--- src/rtl/ologic_align_pkg.sv ---
// ---------------------------------------------------------------------------
// ologic_align_pkg
// Shared types and elaboration helpers for the output-logic align pattern
// generator: FSM state encoding, counter width sizing and parameter legality.
// ---------------------------------------------------------------------------
package ologic_align_pkg;

    // WAIT: startup delay, RUN: pattern before lock, LOCK: pattern with done
    typedef enum logic [1:0] {
        ST_WAIT = 2'd0,
        ST_RUN  = 2'd1,
        ST_LOCK = 2'd2
    } align_state_e;

    // Bits needed to hold values 0..n-1, never less than one bit
    function automatic int unsigned cnt_width(input int unsigned n);
        return (n <= 1) ? 1 : $clog2(n);
    endfunction

    // Legal generator configuration
    function automatic bit params_legal(
        input int num_ch,
        input int ratio,
        input int start_dly,
        input int lock_per
    );
        return (num_ch >= 1) && (ratio >= 2) && ((ratio % 2) == 0) &&
               (start_dly >= 0) && (lock_per >= 1);
    endfunction

endpackage : ologic_align_pkg

--- src/rtl/ologic_align_phase.sv ---
// ---------------------------------------------------------------------------
// ologic_align_phase
// Phase counter (0..RATIO-1, wrapping) and saturating period counter for the
// align pattern. Both counters only move on pattern edges (advance = 1).
//
// Ports:
//   clk        - pattern clock
//   rst        - synchronous active-high reset
//   clr        - synchronous clear (re-align), same effect as rst
//   advance    - this edge emits a pattern cycle
//   phase_zero - current phase is the first high cycle of a period
//   phase_hi   - current phase lies in the high half of the period
//   lock_hit   - current cycle completes the LOCK_PER-th period
// ---------------------------------------------------------------------------
module ologic_align_phase
    import ologic_align_pkg::*;
#(
    parameter int RATIO    = 2,
    parameter int LOCK_PER = 4
) (
    input  logic clk,
    input  logic rst,
    input  logic clr,
    input  logic advance,
    output logic phase_zero,
    output logic phase_hi,
    output logic lock_hit
);

    localparam int unsigned PH_W  = cnt_width(RATIO);
    localparam int unsigned PER_W = cnt_width(LOCK_PER + 1);

    localparam logic [PH_W-1:0]  PH_LAST  = PH_W'(RATIO - 1);
    localparam logic [PH_W-1:0]  PH_HALF  = PH_W'(RATIO / 2);
    localparam logic [PER_W-1:0] PER_LAST = PER_W'(LOCK_PER - 1);
    localparam logic [PER_W-1:0] PER_SAT  = PER_W'(LOCK_PER);

    logic [PH_W-1:0]  phase;
    logic [PER_W-1:0] periods;
    logic             wrap;

    // phase holds the position presented on the next pattern edge
    assign wrap = (phase == PH_LAST);

    // Phase wraps; period count saturates once lock is reached
    always_ff @(posedge clk) begin
        if (rst || clr) begin
            phase   <= '0;
            periods <= '0;
        end else if (advance) begin
            phase <= wrap ? '0 : phase + PH_W'(1);
            if (wrap && (periods != PER_SAT)) begin
                periods <= periods + PER_W'(1);
            end
        end
    end

    assign phase_zero = (phase == '0);
    assign phase_hi   = (phase < PH_HALF);
    assign lock_hit   = wrap && (periods == PER_LAST);

endmodule : ologic_align_phase

--- src/rtl/ologic_align_gen.sv ---
// ---------------------------------------------------------------------------
// ologic_align_gen
// Multi-channel phase-coherent square-wave align pattern generator for the
// serialiser output domain. After reset or a re-align request it holds all
// outputs low for START_DLY cycles, then drives RATIO/2 high and RATIO/2 low
// cycles per period on every active channel, and flags align_done after
// LOCK_PER complete periods.
//
// Ports:
//   gsclk_ol    - clock
//   rst         - synchronous active-high reset
//   realign_req - restart request, sampled every edge
//   ch_en       - per-channel enable [NUM_CH]
//   align_ol    - registered align pattern [NUM_CH]
//   align_done  - registered lock flag
//   align_busy  - registered, high while waiting or running before lock
// ---------------------------------------------------------------------------
module ologic_align_gen
    import ologic_align_pkg::*;
#(
    parameter int NUM_CH    = 4,
    parameter int RATIO     = 2,
    parameter int START_DLY = 0,
    parameter int LOCK_PER  = 4
) (
    input  logic              gsclk_ol,
    input  logic              rst,
    input  logic              realign_req,
    input  logic [NUM_CH-1:0] ch_en,
    output logic [NUM_CH-1:0] align_ol,
    output logic              align_done,
    output logic              align_busy
);

    // Reject illegal configurations at elaboration
    generate
        if (!params_legal(NUM_CH, RATIO, START_DLY, LOCK_PER)) begin : g_param_check
            $error("ologic_align_gen: illegal parameter set");
        end
    endgenerate

    localparam int unsigned DLY_W = cnt_width(START_DLY + 1);
    localparam logic [DLY_W-1:0] DLY_END = DLY_W'(START_DLY);

    align_state_e      state;
    logic [DLY_W-1:0]  dly_cnt;
    logic [NUM_CH-1:0] active;

    logic              run_c;
    logic              phase_zero;
    logic              phase_hi;
    logic              lock_hit;
    logic [NUM_CH-1:0] active_nxt_c;

    // Pattern edge: RUN/LOCK, or the WAIT edge where the delay has expired
    // (covers START_DLY = 0, where WAIT occupies no pattern-free edge)
    assign run_c = (state != ST_WAIT) || (dly_cnt == DLY_END);

    ologic_align_phase #(
        .RATIO    (RATIO),
        .LOCK_PER (LOCK_PER)
    ) u_phase (
        .clk        (gsclk_ol),
        .rst        (rst),
        .clr        (realign_req),
        .advance    (run_c),
        .phase_zero (phase_zero),
        .phase_hi   (phase_hi),
        .lock_hit   (lock_hit)
    );

    // Channels join only at phase 0 so all active channels stay coherent;
    // a low enable drops the channel immediately
    always_comb begin
        active_nxt_c = ch_en & (active | {NUM_CH{phase_zero}});
    end

    // FSM, delay counter, channel activity and registered outputs
    always_ff @(posedge gsclk_ol) begin
        if (rst || realign_req) begin
            state      <= ST_WAIT;
            dly_cnt    <= '0;
            active     <= '0;
            align_ol   <= '0;
            align_done <= 1'b0;
            align_busy <= 1'b1;
        end else begin
            case (state)
                ST_WAIT: begin
                    if (dly_cnt == DLY_END) begin
                        state <= ST_RUN;
                    end else begin
                        dly_cnt <= dly_cnt + DLY_W'(1);
                    end
                end
                ST_RUN: begin
                    if (lock_hit) begin
                        state      <= ST_LOCK;
                        align_done <= 1'b1;
                        align_busy <= 1'b0;
                    end
                end
                ST_LOCK: begin
                    state <= ST_LOCK;
                end
                default: begin
                    state <= ST_WAIT;
                end
            endcase

            if (run_c) begin
                active   <= active_nxt_c;
                align_ol <= active_nxt_c & {NUM_CH{phase_hi}};
            end else begin
                active   <= '0;
                align_ol <= '0;
            end
        end
    end

endmodule : ologic_align_gen

--- config.mk ---
export PLATFORM = asap7
export DESIGN_NAME = ologic_align_gen
export DESIGN_NICKNAME = d
export VERILOG_FILES = /design/src/rtl/ologic_align_pkg.sv /design/src/rtl/ologic_align_phase.sv /design/src/rtl/ologic_align_gen.sv
export SDC_FILE = /design/constraint.sdc
export NUM_CORES = 1
export LEC_CHECK = 0
export ABC_AREA = 1
export CORE_MARGIN = 1
export CORE_UTILIZATION = 40
export CORNER = TC
export DETAILED_ROUTE_END_ITERATION = 10
export DONT_BUFFER_PORTS = 1
export GPL_ROUTABILITY_DRIVEN = 0
export SETUP_SLACK_MARGIN = 10.0
export SYNTH_ARGS = -nofsm -noshare
export SYNTH_HDL_FRONTEND = slang
export SYNTH_SLANG_ARGS = --single-unit
--- constraint.sdc ---
# times in ps, capacitances in fF
create_clock -name gsclk_ol -period 435 [get_ports gsclk_ol]
set_clock_uncertainty 5 [all_clocks]
set_input_delay 65.25 -clock gsclk_ol [delete_from_list [all_inputs] [get_ports gsclk_ol]]
set_output_delay 65.25 -clock gsclk_ol [all_outputs]
set_load 1 [all_outputs]
==> flow_summary.json, run 1 <==
{
  "post-route-period-util_pct": 42.6,
  "maxCapViolations": 0,
  "area_growth_pct": 15.2,
  "start_kind": "flip-flop",
  "tightest_slew_ps": 72.5,
  "max_slew_margin_pct": 77.3,
  "grt_pass1_wl_um": 132,
  "hold_slack_ps": 16.9,
  "fillers": 96,
  "worstSetupPathType": "flip-flop to flip-flop",
  "rsz0062_at_grt": "false",
  "dr_total_vias": 344,
  "wl_m4_um": 11,
  "endpoint_kind": "flip-flop",
  "initial_core_util_pct": 41.6,
  "numCtsBuffers": 3,
  "cts_tree": "done",
  "power_density_mw_per_mm2": 7250,
  "dp_hpwl_um": 66.8,
  "first_iter_violations": 4,
  "layout_common_cells": "DFFHQNx1 (12), INVx1 (9), AND3x1 (4), AOI21x1 (3), BUFx2 (3)",
  "numClockSinks": 12,
  "grt_max_degree": 9,
  "grt_usage_pct": 3.07,
  "num_rows": 15,
  "ys_seq_area_share_pct": 49.9,
  "arrival_ps": 210,
  "grt_pass1_vias": 341,
  "cts_hold_buf": 0,
  "die_h_um": 6.19,
  "vias_per_cell": 4.25,
  "design_area_sq_um": 8.08,
  "hold_viol": 0,
  "outcome": "finished clean",
  "reg2reg_slack_ps": 250,
  "placed_cells": 77,
  "die_x_um": 6.19,
  "antenna-diode-count": 0,
  "hold_class": "primary input to flip-flop",
  "path_clk_slew_ps": 22,
  "io_buffers": 0,
  "max_freq_mhz": 5400,
  "drtAntennaViolNets": 0,
  "post-place-ws_ps": 244,
  "slew_violations": 0,
  "final_common_cell": "DFFHQNx1",
  "ios": 13,
  "avgSynthCellArea_sq_um": 0.146,
  "fp.coreArea_sq_um": 16.8,
  "wl_m3_um": 30,
  "crit_required_ps": 460,
  "synthArstFlopShare_pct": 0,
  "cts_setup_buffers": 0,
  "setup_viol": 0,
  "dpl_cell_area_sq_um": 7.74,
  "worstPathMaxFanout": 8,
  "clock_latency_ps": 40,
  "finalNonFillerCells": 81,
  "postRouteWirelength_um": 81,
  "drt_pass1_iterations": 2,
  "cts-resized-gates": 0,
  "nets": 59,
  "clockBufferDepth": 2,
  "period_minus_slack_ps": 185,
  "cts_root_buf": "BUFx2",
  "fin_setup_tns_ps": 0,
  "p_leak_nw": 5.80,
  "final_util_pct": 48.0,
  "ys_types": 18,
  "cts_max_level": 1,
  "synth_cells": 48,
  "synth_nets": 55,
  "grt_remaining_overflow": 0,
  "fin_ws_ps": 250,
  "wl_m2_um": 33,
  "synthFlopType": "DFFHQNx1",
  "dieArea_sq_um": 38.3,
  "drive_above_1_share_pct": 27.5,
  "netlist_area_sq_um": 7.01,
  "ys_ff_latch": 12,
  "wl_per_cell_um": 1.00,
  "vdd_drop_max_uv": 2500,
  "ys_warn_count": 1,
  "finalPower_mw": 0.0585,
  "route.detailed.drc": 0
}
[area by class of cell]
| class | count | area [sq um] | share of cell area (%) |
|---|---|---|---|
| sequential | 12 | 3.50 | 43.3 |
| multi-input combinational | 24 | 2.86 | 35.4 |
| tap | 30 | 0.875 | 10.8 |
| inverter | 11 | 0.510 | 6.32 |
| clock buffer | 4 | 0.335 | 4.15 |
[registers in the layout, summed over array words and instances (netlist names)]
register and count:
state 2, align_ol 4, u_phase.periods 3, align_done 1, align_busy 1, u_phase.phase 1
[where the power goes]
| part | total, mW | switching (mW) | internal (mW) | leakage, nW |
|---|---|---|---|---|
| logic | 0.00270 | 0.00154 | 0.00116 | 2.81 |
| registers | 0.0342 | 0.000857 | 0.0333 | 2.65 |
| clock network | 0.0216 | 0.0104 | 0.0112 | 0.341 |
| total | 0.0585 | 0.0128 | 0.0457 | 5.80 |
[per-layer routing]
| layer | global-route usage (%) | part of all wire (%) |
|---|---|---|
| M2 | 6.16 | 41 |
| M3 | 4.73 | 37 |
| M4 | 3.40 | 14 |
| M5 | 1.20 | 7.4 |
| M6 | 0 | 0 |
| M7 | 0 | 0 |
[cell families (layout without fill, tap and decap cells)]
group / Yosys count / in the layout / share of synthesized area [%]
AND/OR/NAND/NOR: 15 / 15 / 26.2
AO/OA/AOI/OAI: 9 / 9 / 14.6
flip-flops: 12 / 12 / 49.9
buffers and inverters: 12 / 15 / 9.36
[path summary, 6_finish.rpt]
path,start,cells past startpoint,end
worst max-delay path,u_phase.phase,4,align_busy
worst min-delay path,ch_en[0],1,align_ol[0]
worst max register to register,u_phase.phase,4,align_busy
worst min register to register,align_done,1,align_done
[synthesized netlist by cell type, drive strengths merged (2+ instances only)]
master  count  area (sq um)
INV        11         0.510
DFFHQN     12          3.50
NAND2       2         0.233
AO21        2         0.175
AOI21       3         0.350
OA21        2         0.204
AND2        2         0.175
NOR2        4         0.467
AND3        4         0.350
NAND3       2         0.452
[critical path, cell delays in order (launching register included)]
cell      delay (ps)
DFFHQNx1          83
NOR2x2            34
NAND3x2           23
OAI21x1           18
NAND2x2           12
Power figures use the tool's default switching activity.
==> run 2: changes to the inputs <==
==> constraint.sdc (replaced) <==
# times in ps, capacitances in fF
create_clock -name gsclk_ol -period 175 [get_ports gsclk_ol]
set_clock_uncertainty 5 [all_clocks]
set_input_delay 26.25 -clock gsclk_ol [delete_from_list [all_inputs] [get_ports gsclk_ol]]
set_output_delay 26.25 -clock gsclk_ol [all_outputs]
set_load 1 [all_outputs]
==> run 2 against run 1 <==
Net effect:
- global-route usage is 0.82 points higher
- cell area is 14% higher
- sequential power is 150% higher
- cell count is 19% higher
- critical path depth stayed put
- maximum frequency is 11% higher
- combinational power grew to 4.5 times the previous value
- largest cell class unchanged
- total power grew to 2.6 times the previous value
==> flow_summary.json, run 2 (synthesized netlist as in run 1, its figures left out) <==
{
  "outcome": "finished clean",
  "drive_above_1_share_pct": 43.9,
  "arrival_ps": 191,
  "reg2regPathDepth": 4,
  "nets": 74,
  "cpMaxStageDelayCell": "DFFHQNx1",
  "holdPathEnd": "align_ol[3]",
  "wl_m3_um": 42,
  "ios": 13,
  "fin_ws_ps": 8.07,
  "p_leak_nw": 7.40,
  "grt_max_degree": 9,
  "hold_class": "primary input to flip-flop",
  "max_slew_margin_pct": 82.0,
  "grt_remaining_overflow": 0,
  "cts_root_buf": "BUFx2",
  "rsz0062_at_grt": "true",
  "setup_viol": 0,
  "max_flop_register": "align_ol",
  "wl_m2_um": 36,
  "final_common_cell": "BUFx2",
  "first_iter_violations": 7,
  "area_growth_pct": 31.6,
  "cp_num_buf_inv": 0,
  "timing.rr.start": "u_phase.phase",
  "dp_hpwl_um": 69.7,
  "dpl_cell_area_sq_um": 8.00,
  "largest_reg_flops": 4,
  "maxCapViolations": 0,
  "tightest_slew_ps": 57.7,
  "start_kind": "flip-flop",
  "route.detailed.drc": 0,
  "worstSetupPathType": "flip-flop to flip-flop",
  "post-place-ws_ps": 5.55,
  "crit_chain": "NOR2x2 > NAND3x2 > OAI21x1 > NAND2x2",
  "endpoint_kind": "flip-flop",
  "num_rows": 15,
  "vdd_drop_max_uv": 5540,
  "fin_setup_tns_ps": 0,
  "layout_common_cells": "BUFx2 (14), DFFHQNx1 (12), INVx1 (9), AND3x1 (4), BUFx3 (4)",
  "clock_latency_ps": 41,
  "drtAntennaViolNets": 0,
  "hold_viol": 0,
  "hp-start": "ch_en[3]",
  "numCtsBuffers": 3,
  "regToRegEndpoint": "align_busy",
  "grt_usage_pct": 3.88,
  "path_clk_slew_ps": 23,
  "final_util_pct": 54.8,
  "worstPathMaxFanout": 4,
  "die_h_um": 6.19,
  "dieArea_sq_um": 38.3,
  "post-route-period-util_pct": 95.4,
  "grt_pass1_vias": 453,
  "numClockSinks": 12,
  "die_x_um": 6.19,
  "design_area_sq_um": 9.23,
  "max_freq_mhz": 5990,
  "wl_m4_um": 10,
  "cts_tree": "done",
  "cts_max_level": 1,
  "initial_core_util_pct": 41.6,
  "wl_per_cell_um": 1.00,
  "postRouteWirelength_um": 96,
  "period_minus_slack_ps": 167,
  "io_buffers": 0,
  "drt_pass1_iterations": 2,
  "reg2reg_slack_ps": 8,
  "hold_slack_ps": 10.7,
  "power_density_mw_per_mm2": 16400,
  "cpPeakStageDelay_ps": 74,
  "clockBufferDepth": 2,
  "crit_required_ps": 199,
  "antenna-diode-count": 0,
  "vias_per_cell": 4.43,
  "dr_total_vias": 425,
  "grt_pass1_wl_um": 168,
  "fp.coreArea_sq_um": 16.8,
  "top_regs": "align_ol x4, u_phase.periods x3, state x2",
  "slew_violations": 0,
  "cp_top_family": "flip-flops",
  "min_path_cells": 3
}
## run 2: power by group
part | switching, mW | leakage (nW) | total, mW | internal [mW]
Clock | 0.0270 | 0.341 | 0.0550 | 0.0280
Sequential | 0.00176 | 2.65 | 0.0845 | 0.0827
Combinational | 0.00574 | 4.41 | 0.0122 | 0.00643
## run 2: metrics by stage
step	power (mW)	instances
4_1_cts	0.153	95
2_1_floorplan	0.0953	48
3_3_place_gp	0.0957	80
6_report	0.152	96
3_5_place_dp	0.0957	80
5_1_grt	0.156	96
## run 2: metal layers
metal	global-route usage (%)	up-vias	part of all wire (%)
M7	0	-	0
M6	0	0	0
M5	3.00	0	6.3
M4	2.34	10	10
M3	6.96	22	44
M2	7.10	210	38
M1	-	183	-
## run 2: layout make-up
class | count | area [sq um]
timing repair buffer | 15 | 1.15
sequential | 12 | 3.50
inverter | 11 | 0.510
fill | 85 | 7.61
clock buffer | 4 | 0.335
multi-input combinational | 24 | 2.86
tap | 30 | 0.875
## run 2: worst register-to-register path, stage delays in order (launching register included)
cell	delay, ps
DFFHQNx1	74
NOR2x2	25
NAND3x2	23
OAI21x1	17
NAND2x2	12
## run 2: worst max path at each step
stage	from	endpoint	slack [ps]	cells past startpoint
floorplan	u_phase.periods[0]	align_busy	11	4
global placement	u_phase.phase	align_busy	7	4
detailed placement	u_phase.phase	align_busy	6	4
CTS	u_phase.phase	align_busy	9	4
global route	u_phase.phase	align_busy	1	4
finish	u_phase.phase	align_busy	8	4
## run 2: timing repair
item / in CTS / in global routing
hold endpoints to repair: 5 / 2
hold buffers: 11 / 2
setup buffers: 0 / 1
pin swaps: 1 / 4
gates resized for setup: 0 / 0
setup endpoints to repair: 1 / 4
